### config.mk
export PLATFORM = ihp-sg13g2
export DESIGN_NAME = div2_engine_flat
export DESIGN_NICKNAME = d
export VERILOG_FILES = /design/src/rtl/div2_engine_if.sv /design/src/rtl/div2_engine.sv /design/src/flat_wrapper.sv
export SDC_FILE = /design/constraint.sdc
export NUM_CORES = 1
export LEC_CHECK = 0
export ABC_AREA = 1
export BUFFER_PORTS_ARGS = -buffer_cell sg13g2_buf_2
export CORE_AREA = 17 17 106 196
export CTS_CLUSTER_DIAMETER = 120
export DETAILED_ROUTE_END_ITERATION = 8
export DIE_AREA = 0 0 123 213
export PLACE_DENSITY_LB_ADDON = 0.1
export SKIP_LAST_GASP = 1
export SLEW_MARGIN = 40
export SYNTH_ARGS = -nofsm -noshare
export SYNTH_HDL_FRONTEND = slang
export SYNTH_SLANG_ARGS = --single-unit
### constraint.sdc
create_clock -name Clk -period 3.4 [get_ports Clk]
set_clock_uncertainty 0.1 [all_clocks]
set_input_delay 0.17 -clock Clk [delete_from_list [all_inputs] [get_ports Clk]]
set_output_delay 0.17 -clock Clk [all_outputs]
set_load 0.1 [all_outputs]
### src/rtl/div2_engine_if.sv
// Start/Ack handshake and data-memory port shared by the CPU and div2_engine.
// slave = responder side (div2_engine), master = host/memory side.
interface div2_engine_if #(
  parameter int ADDR_W = 8
);
  logic              Start;
  logic              Ack;
  logic [ADDR_W-1:0] MemAddr;
  logic [7:0]        MemRdData;
  logic [7:0]        MemWrData;
  logic              MemWrEn;

  modport slave (
    input  Start,
    input  MemRdData,
    output Ack,
    output MemAddr,
    output MemWrData,
    output MemWrEn
  );

  modport master (
    output Start,
    output MemRdData,
    input  Ack,
    input  MemAddr,
    input  MemWrData,
    input  MemWrEn
  );
endinterface

### src/rtl/div2_engine.sv
// Program-2 accelerator: floor(dvd*256/divisor) via bit-serial restoring divide.
// Define DIV2_ROUND_EN for half-LSB upward rounding (25 iterations).
module div2_engine #(
  parameter int ADDR_W       = 8,
  parameter int OPND_HI_ADDR = 0,
  parameter int OPND_LO_ADDR = 1,
  parameter int DIVR_ADDR    = 2,
  parameter int RES_ADDR     = 4
) (
  input  logic        Clk,
  input  logic        Reset,
  div2_engine_if.slave bus
);

`ifdef DIV2_ROUND_EN
  localparam int NB = 25;
`else
  localparam int NB = 24;
`endif
  localparam logic [4:0] LAST = 5'(NB - 1);

  localparam logic [ADDR_W-1:0] A_HI = ADDR_W'(OPND_HI_ADDR);
  localparam logic [ADDR_W-1:0] A_LO = ADDR_W'(OPND_LO_ADDR);
  localparam logic [ADDR_W-1:0] A_DV = ADDR_W'(DIVR_ADDR);
  localparam logic [ADDR_W-1:0] A_R0 = ADDR_W'(RES_ADDR);
  localparam logic [ADDR_W-1:0] A_R1 = ADDR_W'(RES_ADDR + 1);
  localparam logic [ADDR_W-1:0] A_R2 = ADDR_W'(RES_ADDR + 2);

  typedef enum logic [3:0] {
    IDLE, RD0, RD1, RD2, DIV, WR0, WR1, WR2, DONE
  } state_t;

  state_t        state;
  logic          start_q;
  logic [15:0]   dvd;
  logic [7:0]    divisor;
  logic [NB-1:0] n;
  logic [8:0]    rem;
  logic [NB-1:0] quot;
  logic [4:0]    count;

  logic [8:0]    rem_sh;
  logic          ge;
  logic [8:0]    rem_nx;
  logic [NB-1:0] q_nx;
  logic [23:0]   res;

  always_comb begin
    rem_sh = {rem[7:0], n[NB-1]};
    ge     = rem_sh >= {1'b0, divisor};
    rem_nx = ge ? rem_sh - {1'b0, divisor} : rem_sh;
    q_nx   = {quot[NB-2:0], ge};
`ifdef DIV2_ROUND_EN
    // rounding cannot wrap: a set half bit needs divisor>=2
    res    = q_nx[24:1] + 24'(q_nx[0]);
`else
    res    = q_nx;
`endif
  end

  always_ff @(posedge Clk) begin
    if (Reset) begin
      state         <= IDLE;
      start_q       <= 1'b0;
      dvd           <= '0;
      divisor       <= '0;
      n             <= '0;
      rem           <= '0;
      quot          <= '0;
      count         <= '0;
      bus.Ack       <= 1'b0;
      bus.MemAddr   <= '0;
      bus.MemWrData <= '0;
      bus.MemWrEn   <= 1'b0;
    end else begin
      start_q <= bus.Start;
      case (state)
        IDLE: begin
          if (!bus.Start && start_q) begin
            bus.MemAddr <= A_HI;
            state       <= RD0;
          end
        end
        RD0: begin
          dvd[15:8]   <= bus.MemRdData;
          bus.MemAddr <= A_LO;
          state       <= RD1;
        end
        RD1: begin
          dvd[7:0]    <= bus.MemRdData;
          bus.MemAddr <= A_DV;
          state       <= RD2;
        end
        RD2: begin
          divisor <= bus.MemRdData;
          if (bus.MemRdData == 8'd0) begin
            quot          <= NB'(24'hFFFFFF);
            bus.MemWrEn   <= 1'b1;
            bus.MemAddr   <= A_R0;
            bus.MemWrData <= 8'hFF;
            state         <= WR0;
          end else begin
            n     <= {dvd, {(NB-16){1'b0}}};
            rem   <= '0;
            quot  <= '0;
            count <= '0;
            state <= DIV;
          end
        end
        DIV: begin
          rem   <= rem_nx;
          n     <= n << 1;
          count <= count + 5'd1;
          if (count == LAST) begin
            quot          <= NB'(res);
            bus.MemWrEn   <= 1'b1;
            bus.MemAddr   <= A_R0;
            bus.MemWrData <= res[23:16];
            state         <= WR0;
          end else begin
            quot <= q_nx;
          end
        end
        WR0: begin
          bus.MemAddr   <= A_R1;
          bus.MemWrData <= quot[15:8];
          state         <= WR1;
        end
        WR1: begin
          bus.MemAddr   <= A_R2;
          bus.MemWrData <= quot[7:0];
          state         <= WR2;
        end
        WR2: begin
          bus.MemWrEn <= 1'b0;
          bus.Ack     <= 1'b1;
          state       <= DONE;
        end
        DONE: begin
          if (bus.Start) begin
            bus.Ack <= 1'b0;
            state   <= IDLE;
          end
        end
        default: state <= IDLE;
      endcase
    end
  end

endmodule

### src/flat_wrapper.sv
// flat-port wrapper written by rule: the top's interface ports become plain ports
module div2_engine_flat 
#(
  parameter int ADDR_W       = 8,
  parameter int OPND_HI_ADDR = 0,
  parameter int OPND_LO_ADDR = 1,
  parameter int DIVR_ADDR    = 2,
  parameter int RES_ADDR     = 4
)
  (Clk, Reset, bus_Start, bus_MemRdData, bus_Ack, bus_MemAddr, bus_MemWrData, bus_MemWrEn);
  div2_engine_if #(.ADDR_W(ADDR_W)) bus_i ();
  input  logic Clk;
  input  logic Reset;
  input wire logic [$bits(bus_i.Start)-1:0] bus_Start;
  input wire logic [$bits(bus_i.MemRdData)-1:0] bus_MemRdData;
  output wire logic [$bits(bus_i.Ack)-1:0] bus_Ack;
  output wire logic [$bits(bus_i.MemAddr)-1:0] bus_MemAddr;
  output wire logic [$bits(bus_i.MemWrData)-1:0] bus_MemWrData;
  output wire logic [$bits(bus_i.MemWrEn)-1:0] bus_MemWrEn;
  assign bus_i.Start = bus_Start;
  assign bus_i.MemRdData = bus_MemRdData;
  assign bus_Ack = bus_i.Ack;
  assign bus_MemAddr = bus_i.MemAddr;
  assign bus_MemWrData = bus_i.MemWrData;
  assign bus_MemWrEn = bus_i.MemWrEn;
  div2_engine #(.ADDR_W(ADDR_W), .OPND_HI_ADDR(OPND_HI_ADDR), .OPND_LO_ADDR(OPND_LO_ADDR), .DIVR_ADDR(DIVR_ADDR), .RES_ADDR(RES_ADDR)) u_core (.Clk(Clk), .Reset(Reset), .bus(bus_i));
endmodule
### After elaboration in Yosys (flattened, before gate mapping)

Cells that the tools add are included.

* bits in registers: 107
* input bits: 11
* output and inout bits: 18
* word-level logic and storage cells: 71

* $add $sub $neg: 2
* magnitude comparators: 1
* eq/ne operators: 14
* multiplexer cells: 26
* reduce and logical (&&, ||, !) cells: 15

Operators by type and width (number)
* 8-bit 2-to-1 mux: 7
* 8-bit one-hot mux with 7 select lines: 1
* 24-bit one-hot mux with 2 select lines: 1
* 23-bit one-hot mux with 2 select lines: 1
* 4-bit one-hot mux with 9 select lines: 1
* 8-bit one-hot mux with 4 select lines: 1
* 24-bit 2-to-1 mux: 1
* 23-bit 2-to-1 mux: 1
* 4-bit by 3-bit == test with 1-bit output (second input constant): 4
* 8-bit one-hot mux with 2 select lines: 1
* 4-bit 2-to-1 mux: 3
* 5-bit one-hot mux with 2 select lines: 1
* 9-bit by 8-bit >= comparator with 1-bit output: 1
* 3-bit AND reduction: 3
* 4-bit by 2-bit == test with 1-bit output (second input constant): 2
* 8-bit logical NOT: 1
* 8-bit subtractor: 1
* 7-bit nonzero test: 1
* 2-bit by 1-bit != test with 1-bit output (second input constant): 3
* 5-bit by 1-bit adder with 5-bit output (second input constant): 1
* 5-bit == test (second input constant): 1
* 5-bit 2-to-1 mux: 1
* 4-bit by 1-bit == test with 1-bit output (second input constant): 1
* 4-bit == test (second input constant): 1
* 12 further kinds: 18

### Longest topological paths before layout

Gate-level depths: netlist (run 1).

* depth after elaboration: 4
* mapped depth: 17
* mapped depth without buffers: 17

### Worst setup path after synthesis (run 1)

Ideal clock, no wire load.

* path type: register -> register
* start: register u_core.divisor[0]
* end: register u_core.rem[5]
* setup time: 125 ps
* arrival: 1235 ps
* data required time: 3175 ps
* slack: 1940 ps
* cell stages (with the launch flop): 18
* path buffers: 1
* clock period less this slack: 1460 ps
* cell sequence: dfrbpq_1 -> inv_4 -> nor2_2 -> o21ai_1 -> nand2_2 -> nand2_2 -> nand2_2 -> nand2_2 -> nand2_2 -> nand2_2 -> nand2_2 -> nand3_1 -> nand3_1 -> nand2_2 -> buf_8 -> nand2_2 -> nand3_1 -> a21oi_2

* cells in the longest elaborated chain, start to end: 3
* elaborated cells between the ends (all ways): 4
* those cells by class: add/sub (1); order compare (1); mux (2)

RTL lines
* start, declared: line div2_engine.sv:36 `logic [7:0] divisor;`
* start signal, assigned: line div2_engine.sv:95 `divisor <= bus.MemRdData;`
* 8-bit subtractor / 9-bit by 8-bit >= comparator with 1-bit output (equally long branches): line div2_engine.sv:51, div2_engine.sv:50
* 8-bit 2-to-1 mux (*): line div2_engine.sv:51 `rem_nx = ge ? rem_sh - {1'b0, divisor} : rem_sh;`
* 8-bit one-hot mux with 2 select lines (*): line div2_engine.sv:77 `case (state)`
* end signal, assigned: line div2_engine.sv:111 `rem <= rem_nx;`
* end, declared: line div2_engine.sv:38 `logic [8:0] rem;`

Mark *: on every way between the ends. The rest lies on a longest branch, timed or not.
A chain may end at the register's enable or synchronous reset.

### Worst setup path in the final report (run 1)

* start: input bus_MemRdData[4]
* end: register, netlist name u_core.bus.MemWrData[2]

* cells in the longest elaborated chain, start to end: 3

RTL lines
* start, declared: line flat_wrapper.sv:15 `input wire logic [$bits(bus_i.MemRdData)-1:0] bus_MemRdData;`
* 8-bit logical NOT: line div2_engine.sv:96 `if (bus.MemRdData == 8'd0) begin`
* 2-bit by 1-bit != test with 1-bit output (no source line)
* 3-bit AND reduction (no source line)

No other way between the ends.

==> qor.txt, run 1 <==
Maximum VDD drop: 2.56 mV
Data arrival, critical path: 2.01 ns
RSZ-0062 raised after global routing: no
Outcome: finished with violations
Sequential share of the synthesized area: 55.2%
Gate Count Post-Synth: 517
Startpoint type of the worst setup path: primary input
First drt pass iteration count: 4
Max incr delay on CP: 0.36 ns
R2R cell count: 16
Drt initial violations: 345
Final Core Density: 65.6%
Largest net degree at the start of global routing: 17
Core box area: 15400 sq um
Max_slew headroom: 84.8%
Worst-path clk slew: 0.03 ns
Yosys Warn Count: 1
Post-Route WL: 15000 microns
Avg WL per Cell: 22.5 microns
TAP cells: 0
Post-synthesis cell area: 8340 sq um
Port buffer count: 23
Post-CTS Hold Fix Bufs: 5
Row cnt: 46
Hold Crit Class: in2reg
Max-fanout violation count: 1
Layout Nets: 677
Slowest-stage cell, CP: dlygate4sd3_1
Static leakage: 0.374 uW
Yosys reg bits: 94
GR Overflow Total: 0
Metal4 Resource Use GR: 0.108%
H-tree depth: 4
Chip height: 213 microns
Hpwl dp: 11800 microns
Setup_tns: 0 ns
Critical path endpoint category: flop
Synth unique cells: 28
Period utilisation layout: 57.1%
CP Launch Point: bus_MemRdData[4]
Final Slew Violations: 0
Worst Tran Pin Value: 0.381 ns
# DRC: 0
CP required: 3.47 ns
Later-pin clock latency in the skew report: 0.30 ns
Die ar.: 26200 sq um
Vias after detailed routing: 3892
Post-route ant nets: 0
Final total power: 3160 uW
Minimum clock period: 1.94 ns
Worst Setup Path Type: in2reg
CTS Sinks: 94
GP Congestion: 0.474
Cts bufs inserted: 17
Max clock buf depth: 2
Die X: 123 microns
N_diodes: 0
Global route hottest layer: Metal2
Failing checks: max-fanout violations
Hold_sp: bus_MemRdData[2]
Peak fanout along the critical path: 8
Initial antenna violation count: 0
Final setup fails: 0
Highest clock rate: 0.515 GHz
Starting Density: 54.3%
Final worst slack: 1.46 ns
Critical Path End: u_core.bus.MemWrData[2]$_SDFFE_PP0P_
Share of cells above drive strength 1: 9.61%
CTS tree: done
CTS resizes: 0
Vias/cell: 5.84
Max_cap viols: 0
Reg-to-Reg End: u_core.rem[4]$_SDFFE_PP0P_
Hold Vio Cnt, Final: 0
First-pass GRT wire length: 24100 microns
Critical R2R Launch: u_core.divisor[0]$_SDFFE_PP0P_
Pre-CTS setup slack: 1.57 ns
Area growth from synthesis to layout: 20.7%
Vias in the first global route: 3740
GR Util Metal2: 25.6%
Syn_area_per_cell: 16.1 sq um
GRT Total Usage: 8.30%
P per Cell Area: 314 nW/um^2
Postcts setup bufs: 0
Register-to-register setup slack: 1.56 ns
Num ports: 29
Clock root buffer: buf_8
Metal3 global-route usage: 9.71%
Crit-path cells: dlygate4sd3_1, buf_2, nor4_1, inv_1, nor4_1, nor2_1, nor2_1, inv_1, nor2_2, buf_1, o21ai_1, a21oi_1
kinds of logic after synthesis:
group / count (synthesis) / share of synthesized area (%)
other cells: 2 / 0.174
compound gates: 201 / 23.3
buf+inv: 89 / 7.48
flops: 94 / 55.2
simple gates: 121 / 12.1
xor+xnor: 10 / 1.74
where the power goes:
group / switching (uW) / internal, uW
combinational: 326 / 126
clock: 324 / 705
sequential: 31.6 / 1650
through the flow:
stage / cell area, sq um / cells / hold slack (ns)
global route: 10100 / 666 / 0.00552
global placement: 9230 / 642 / 0.177
CTS: 10100 / 666 / 0.000604
floorplan: 9040 / 614 / 0.166
detailed placement: 9230 / 642 / 0.180
finish: 10100 / 666 / 0.0278
worst max-delay path: cells and delay by family:
family,cells,cell delay [ns]
compound gates,2,0.17
buf+inv,5,0.81
simple gates,5,0.85
cells in the final DEF (no fill, tap or decap), drive strengths merged, types with 3 or more instances in the layout:
cell type / Yosys / routed
a21o: 5 / 5
a21oi: 112 / 112
a221oi: 8 / 8
a22oi: 19 / 19
buf: 37 / 82
dfrbpq: 94 / 94
dlygate4sd3: 0 / 5
inv: 52 / 54
nand2: 45 / 45
nand2b: 4 / 4
nand3: 12 / 12
nor2: 45 / 45
nor2b: 7 / 7
nor3: 3 / 3
nor4: 3 / 3
o21ai: 57 / 57
tiehi: 1 / 94
tielo: 1 / 5
xnor2: 9 / 9
synth_stat cells, drive strengths merged:
cell type  instances  area (sq um)
a21o               5          63.5
a21oi            112          1040
a221oi             8           116
a22oi             19           206
and3               1          12.7
buf               37           332
dfrbpq            94          4600
inv               52           292
nand2             45           363
nand2b             4          36.3
nand3             12           109
nand3b             1          12.7
nor2              45           348
nor2b              7          63.5
nor3               3          27.2
nor4               3          32.7
o21ai             57           517
tiehi              1          7.26
tielo              1          7.26
xnor2              9           131
xor2               1          14.5
flip-flops by register name, summed over array words and instances (netlist names):
name	flops
u_core.bus.Ack	1
u_core.bus.MemAddr	3
u_core.bus.MemWrData	8
u_core.bus.MemWrEn	1
u_core.count	5
u_core.divisor	8
u_core.dvd	16
u_core.n	16
u_core.quot	23
u_core.rem	8
u_core.start_q	1
u_core.state	4
worst min-delay path by stage:
stage,endpoint,slack (ns),depth (start not counted)
after floorplan,u_core.dvd[0]$_SDFFE_PP0P_,0.17,2
after global placement,u_core.bus.Ack$_SDFFE_PP0P_,0.18,2
after detailed placement,u_core.dvd[0]$_SDFFE_PP0P_,0.18,2
after CTS,u_core.divisor[2]$_SDFFE_PP0P_,0.0006,3
after global routing,u_core.dvd[11]$_SDFFE_PP0P_,0.006,3
final,u_core.divisor[2]$_SDFFE_PP0P_,0.03,3
cell type report:
type	instances	area, sq um
Clock buffer	17	749
Fill cell	806	5290
Inverter	52	292
Sequential cell	94	4600
Clock inverter	2	10.9
Multi-Input combinational cell	332	3100
Timing Repair Buffer	70	595
Tie cell	99	719
routing by layer:
layer / wire length, microns / vias to the layer above
Metal1: - / 2029
Metal2: 9450 / 1755
Metal4: 469 / 2
Metal3: 5020 / 106
Metal5: 21 / -
Note: power is estimated with default switching activity, not from simulation.
==> run 2, diff against run 1 <==
Clock period 3.4 ns to 1.8 ns, I/O delays scaled along.
==> qor.txt, run 2 (synthesis results as in run 1) <==
Critical path endpoint category: flop (unchanged)
Hold depth: 2 (was 3)
Maximum VDD drop: 3.93 mV (was 2.56 mV)
Area growth from synthesis to layout: 22.7% (was 20.7%)
Avg WL per Cell: 22.3 microns (was 22.5 microns)
Max reg flops: 23 (unchanged)
Post-Route WL: 15200 microns (was 15000 microns)
Data arrival, critical path: 1.73 ns (was 2.01 ns)
Initial antenna violation count: 0 (unchanged)
Finished Cell Area: 10200 sq um (was 10100 sq um)
TAP cells: 0 (unchanged)
Die X: 123 microns (unchanged)
Length of routed wiring on Metal2: 9270 microns (was 9450 microns)
Clock power share: 32.4% (was 32.6%)
Layout Nets: 690 (was 677)
Highest clock rate: 0.605 GHz
R2R cell count: 17 (was 16)
Max-fanout violation count: 1 (unchanged)
Hpwl dp: 11800 microns (about the same)
P per Cell Area: 588 nW/um^2 (was 314 nW/um^2)
Peak fanout along the critical path: 7 (was 8)
Vias after detailed routing: 3952 (was 3892)
Logic pwr share: 14.8% (was 14.3%)
GR Overflow Total: 0 (unchanged)
Port buffer count: 23 (unchanged)
Reg-to-Reg End: u_core.rem[2]$_SDFFE_PP0P_ (was u_core.rem[4]$_SDFFE_PP0P_)
Routed wl Metal4: 848 microns (was 469 microns)
Most common cell after layout, fill and taps aside: a21oi_1 (unchanged)
Static leakage: 0.372 uW (was 0.374 uW)
Seq pwr share: 52.8% (was 53.1%)
Vias in the first global route: 3823 (was 3740)
Most frequent cells in the layout: a21oi_1, dfrbpq_1, tiehi (unchanged)
DP Area: 9280 sq um (was 9230 sq um)
First-pass GRT wire length: 24500 microns (was 24100 microns)
WL Metal3: 5050 microns (was 5020 microns)
Row cnt: 46 (unchanged)
Worst Tran Pin Value: 0.402 ns (was 0.381 ns)
Hold_sp: u_core.bus.MemWrEn$_SDFFE_PP0P_ (was bus_MemRdData[2])
Chip height: 213 microns (unchanged)
Hold Crit Class: reg2reg (was in2reg)
First drt pass iteration count: 5 (was 4)
Failing checks: max-fanout violations (unchanged)
Startpoint type of the worst setup path: flop (was primary input)
Share of cells above drive strength 1: 10.2% (was 9.61%)
Max_cap viols: 0 (unchanged)
GP Congestion: 0.484 (was 0.474)
GRT Total Usage: 8.31% (was 8.30%)
Later-pin clock latency in the skew report: 0.30 ns (about the same)
Outcome: finished with violations (unchanged)
Fill cells: 780 (was 806)
Core box area: 15400 sq um (unchanged)
Num ports: 29 (unchanged)
Die ar.: 26200 sq um (unchanged)
Register-to-register setup slack: 0.15 ns (was 1.56 ns)
Vias/cell: 5.82 (was 5.84)
Cts bufs inserted: 17 (unchanged)
Minimum clock period: 1.65 ns
Worst-path clk slew: 0.03 ns (about the same)
Hold Crit Endpoint: u_core.bus.MemWrEn$_SDFFE_PP0P_ (was u_core.divisor[2]$_SDFFE_PP0P_)
Largest register by flop count: u_core.quot (unchanged)
Cell internal pwr: 4720 uW (was 2480 uW)
CP required: 1.87 ns (was 3.47 ns)
Max clock buf depth: 2 (unchanged)
# DRC: 0 (unchanged)
RSZ-0062 raised after global routing: no (unchanged)
CTS Sinks: 94 (unchanged)
Psw: 1300 uW (was 681 uW)
Period utilisation layout: 91.8%
Final setup fails: 0 (unchanged)
H-tree depth: 4 (unchanged)
Post-route ant nets: 0 (unchanged)
Hold Vio Cnt, Final: 0 (unchanged)
N_diodes: 0 (unchanged)
Net Sw Frac: 21.5% (was 21.6%)
CP Launch Point: u_core.divisor[0]$_SDFFE_PP0P_ (was bus_MemRdData[4])
Setup_tns: 0 ns (unchanged)
Worst Setup Path Type: reg2reg (was in2reg)
Final Slew Violations: 0 (unchanged)
CTS tree: done (unchanged)
Critical R2R Launch: u_core.divisor[0]$_SDFFE_PP0P_ (unchanged)
Top flop regs: u_core.quot (23), u_core.dvd (16), u_core.n (16) (unchanged)
Drt initial violations: 228 (was 345)
Clock root buffer: buf_8 (unchanged)
Starting Density: 54.3% (unchanged)
Max_slew headroom: 84.0% (was 84.8%)
Largest net degree at the start of global routing: 17 (unchanged)
Final total power: 6020 uW (was 3160 uW)
-- run 2: cell count changes in the layout (fill, tap and decap cells not counted), sizes merged --
cell         previous run  this run
buf                    82        90
dlygate4sd3             5        10
-- run 2: area by class of cell --
class | count | area (sq um) | share of cell area [%]
Multi-Input combinational cell | 332 | 3100 | 30.3
Clock buffer | 17 | 749 | 7.32
Sequential cell | 94 | 4600 | 45.0
Inverter | 52 | 292 | 2.86
Timing Repair Buffer | 83 | 758 | 7.41
Tie cell | 99 | 719 | 7.02
Clock inverter | 2 | 10.9 | 0.106
-- run 2: per-stage QoR --
step	utilization, %	hold WS [ns]	instances	setup slack (ns)
after floorplan	-	0.0961	614	0.340
after global placement	60.4	0.153	646	0.174
after detailed placement	60.4	0.155	646	0.0857
after CTS	66.4	0.188	675	0.0722
after global routing	66.6	0.213	679	0.00928
final	66.6	0.187	679	0.147
-- run 2: repair_timing --
| action | CTS | global route |
|---|---|---|
| setup buffers | 0 | 4 |
| setup endpoints to repair | 0 | 5 |
| hold buffers | 10 | 0 |
| gates resized for setup | 0 | 1 |
| hold endpoints to repair | 35 | 0 |
-- run 2: metal layers --
metal,GRT usage (%),part of all wire (%),vias to the layer above
Metal5,0,0,-
Metal4,0.306,5.6,0
Metal3,9.63,33,140
Metal2,25.6,61,1747
Metal1,-,-,2065
-- run 2: power groups by stage --
stage / Sequential [uW] / Clock (uW) / Combinational, uW
after detailed placement: 3200 / 0 / 845
final: 3170 / 1950 / 891
after floorplan: 3320 / 0 / 545
after CTS: 3180 / 1980 / 865
after global placement: 3190 / 0 / 827
after global routing: 3190 / 2050 / 985
-- run 2: worst max path at each step --
stage	to	cells past startpoint	slack, ns
floorplan	u_core.rem[5]$_SDFFE_PP0P_	17	0.34
global placement	u_core.rem[2]$_SDFFE_PP0P_	17	0.17
detailed placement	u_core.rem[2]$_SDFFE_PP0P_	17	0.09
CTS	u_core.rem[2]$_SDFFE_PP0P_	17	0.07
global route	u_core.rem[0]$_SDFFE_PP0P_	17	0.009
finish	u_core.rem[2]$_SDFFE_PP0P_	17	0.15
-- run 2: critical path, cell delays in order, from the launching register on --
cell and delay [ns]:
dfrbpq_1 0.22, inv_4 0.04, nor2_2 0.07, o21ai_1 0.12, nand2_2 0.05, nand2_2 0.06
nand2_2 0.04, nand2_2 0.06, nand2_2 0.04, nand2_2 0.06, nand2_2 0.04, nand3_1 0.11
nand3_1 0.07, nand2_2 0.09, buf_2 0.13, a21oi_1 0.08, o21ai_1 0.07, a21oi_1 0.07
==> run 3, diff against run 2 <==
Clock period 1.8 ns to 1.64 ns, I/O delays scaled along.
==> qor.txt, run 3 (synthesis results as in run 1) <==
CP Launch Point: u_core.divisor[0]$_SDFFE_PP0P_ (unchanged)
Net Sw Frac: 21.6% (was 21.5%)
Chip height: 213 microns (unchanged)
Vias in the first global route: 3873 (was 3823)
Cell family with most CP delay: simple AND/OR/NAND/NOR gates (unchanged)
Post-route ant nets: 0 (unchanged)
Critical R2R Launch: u_core.divisor[0]$_SDFFE_PP0P_ (unchanged)
First drt pass iteration count: 4 (was 5)
Port buffer count: 23 (unchanged)
Reg-to-Reg End: u_core.rem[0]$_SDFFE_PP0P_ (was u_core.rem[2]$_SDFFE_PP0P_)
Most common cell after layout, fill and taps aside: a21oi_1 (unchanged)
Routed wl Metal4: 688 microns (was 848 microns)
Finished Cell Area: 10400 sq um (was 10200 sq um)
Hold Vio Cnt, Final: 0 (unchanged)
Cts bufs inserted: 17 (unchanged)
Max incr delay on CP: 0.21 ns (was 0.22 ns)
H-tree depth: 4 (unchanged)
TAP cells: 0 (unchanged)
Die X: 123 microns (unchanged)
Clock power share: 31.9% (was 32.4%)
Length of routed wiring on Metal2: 9770 microns (was 9270 microns)
Psw: 1440 uW (was 1300 uW)
Initial antenna violation count: 0 (unchanged)
Area growth from synthesis to layout: 24.7% (was 22.7%)
Worst Setup Path Type: reg2reg (unchanged)
Hpwl dp: 12000 microns (was 11800 microns)
Cell mode on critical path: nand2_2 (unchanged)
Row cnt: 46 (unchanged)
Worst-path clk slew: 0.03 ns (about the same)
Period utilisation layout: 96.7% (was 91.8%)
Hold WS: 0.191 ns (was 0.187 ns)
Logic pwr share: 15.9% (was 14.8%)
Seq pwr share: 52.2% (was 52.8%)
Max_slew headroom: 85.1% (was 84.0%)
Setup_tns: 0 ns (unchanged)
Static leakage: 0.364 uW (was 0.372 uW)
Most frequent cells in the layout: a21oi_1, tiehi, dfrbpq_1 (was a21oi_1, dfrbpq_1, tiehi)
Vias after detailed routing: 3998 (was 3952)
Drt initial violations: 164 (was 228)
Die ar.: 26200 sq um (unchanged)
DP Area: 9360 sq um (was 9280 sq um)
Final Core Density: 67.7% (was 66.6%)
CTS Sinks: 94 (unchanged)
WP buf/inv: 2 (unchanged)
Hold Crit Class: reg2reg (unchanged)
Post-Layout Cell Count: 690 (was 679)
Share of cells above drive strength 1: 11.9% (was 10.2%)
CP required: 1.71 ns (was 1.87 ns)
CTS tree: done (unchanged)
Max_cap viols: 0 (unchanged)
Data arrival, critical path: 1.66 ns (was 1.73 ns)
Top flop regs: u_core.quot (23), u_core.dvd (16), u_core.n (16) (unchanged)
Max clock buf depth: 2 (unchanged)
Later-pin clock latency in the skew report: 0.30 ns (about the same)
Layout Nets: 701 (was 690)
Starting Density: 54.3% (unchanged)
Num ports: 29 (unchanged)
Largest register by flop count: u_core.quot (unchanged)
Slowest-stage cell, CP: dfrbpq_2 (was dfrbpq_1)
Post-Route WL: 15700 microns (was 15200 microns)
Max reg flops: 23 (unchanged)
Core box area: 15400 sq um (unchanged)
RSZ-0062 raised after global routing: yes (was no)
P per Cell Area: 642 nW/um^2 (was 588 nW/um^2)
Final setup fails: 0 (unchanged)
Peak fanout along the critical path: 5 (was 7)
Avg WL per Cell: 22.7 microns (was 22.3 microns)
Outcome: finished with violations (unchanged)
Final Slew Violations: 0 (unchanged)
N_diodes: 0 (unchanged)
Highest clock rate: 0.630 GHz (was 0.605 GHz)
Critical Path End: u_core.rem[0]$_SDFFE_PP0P_ (was u_core.rem[2]$_SDFFE_PP0P_)
Clock root buffer: buf_8 (unchanged)
Vias/cell: 5.79 (was 5.82)
Cell internal pwr: 5230 uW (was 4720 uW)
R2R cell count: 17 (unchanged)
CP Depth: 17 (unchanged)
Failing checks: max-fanout violations (unchanged)
Worst Tran Pin Value: 0.374 ns (was 0.402 ns)
WL Metal3: 5200 microns (was 5050 microns)
# DRC: 0 (unchanged)
GRT Total Usage: 8.42% (was 8.31%)
Register-to-register setup slack: 0.05 ns (was 0.15 ns)
Critical path endpoint category: flop (unchanged)
Minimum clock period: 1.59 ns (was 1.65 ns)
Crit-path cells: inv_4, nor2_2, o21ai_1, nand2_2, nand2_2, nand2_2, nand2_2, nand2_2, nand2_2, nand2_2, nand3_1, nand3_1, nand2_2, buf_8, nand3_1, nand3_1, a21oi_1 (was inv_4, nor2_2, o21ai_1, nand2_2, nand2_2, nand2_2, nand2_2, nand2_2, nand2_2, nand2_2, nand3_1, nand3_1, nand2_2, buf_2, a21oi_1, o21ai_1, a21oi_1)
First-pass GRT wire length: 24600 microns (was 24500 microns)
GR Overflow Total: 0 (unchanged)
Maximum VDD drop: 7.80 mV (was 3.93 mV)
Startpoint type of the worst setup path: flop (unchanged)
Placed cell count: 653 (was 646)
GP Congestion: 0.475 (was 0.484)
Largest net degree at the start of global routing: 17 (unchanged)
Max-fanout violation count: 1 (unchanged)
run 3: changes by cell type in the layout (fill, tap and decap cells not counted), sizes merged:
cell	delta
buf	+11
run 3: worst min-delay path by stage:
stage | slack [ns] | endpoint | from | cells after the start
global route | 0.19 | u_core.n[8]$_SDFFE_PP0P_ | Reset | 3
detailed placement | 0.15 | u_core.n[8]$_SDFFE_PP0P_ | Reset | 2
CTS | 0.19 | u_core.bus.Ack$_SDFFE_PP0P_ | u_core.bus.Ack$_SDFFE_PP0P_ | 2
finish | 0.19 | u_core.dvd[5]$_SDFFE_PP0P_ | u_core.dvd[5]$_SDFFE_PP0P_ | 2
global placement | 0.14 | u_core.n[8]$_SDFFE_PP0P_ | Reset | 2
floorplan | 0.09 | u_core.start_q$_SDFF_PP0_ | bus_Start | 2
run 3: repair_timing:
| item | CTS | global route |
|---|---|---|
| hold buffers | 10 | 0 |
| pin swaps | 0 | 5 |
| setup buffers | 2 | 6 |
| resized for setup | 0 | 11 |
| endpoints found under the setup margin | 3 | 47 |
| endpoints found under the hold margin | 33 | 0 |
run 3: per-stage QoR:
stage               total power [uW]  worst slack, ns
global route                    6900          -0.0682
detailed placement              4480          -0.0178
CTS                             6650           0.0120
floorplan                       4240            0.180
global placement                4450           0.0750
finish                          6670           0.0535
run 3: power groups by stage:
stage,logic [uW],clock network (uW),registers (uW)
2_1_floorplan,598,0,3640
3_3_place_gp,943,0,3510
3_5_place_dp,963,0,3510
4_1_cts,999,2170,3490
5_1_grt,1160,2250,3500
6_report,1060,2130,3490
run 3: cell type report:
type | instances | area, sq um
Fill cell | 764 | 4960
Sequential cell | 94 | 4610
Multi-Input combinational cell | 332 | 3130
Timing Repair Buffer | 94 | 889
Clock buffer | 17 | 749
Tie cell | 99 | 719
Inverter | 52 | 292
Clock inverter | 2 | 10.9
run 3: worst reg2reg max path, delay by kind of cell, from the launching register on:
family / cells / stage delay [ns]
and+or+nand+nor: 13 / 0.83
buffers and inverters: 2 / 0.14
DFF: 1 / 0.21
AOI/OAI and AO/OA: 2 / 0.19
run 3: metal layers:
layer / up-vias / track usage [%] / share of wire, %
Metal5: - / 0 / 0
Metal4: 0 / 0.288 / 4.4
Metal3: 112 / 9.93 / 33
Metal2: 1806 / 25.7 / 62
Metal1: 2080 / - / -
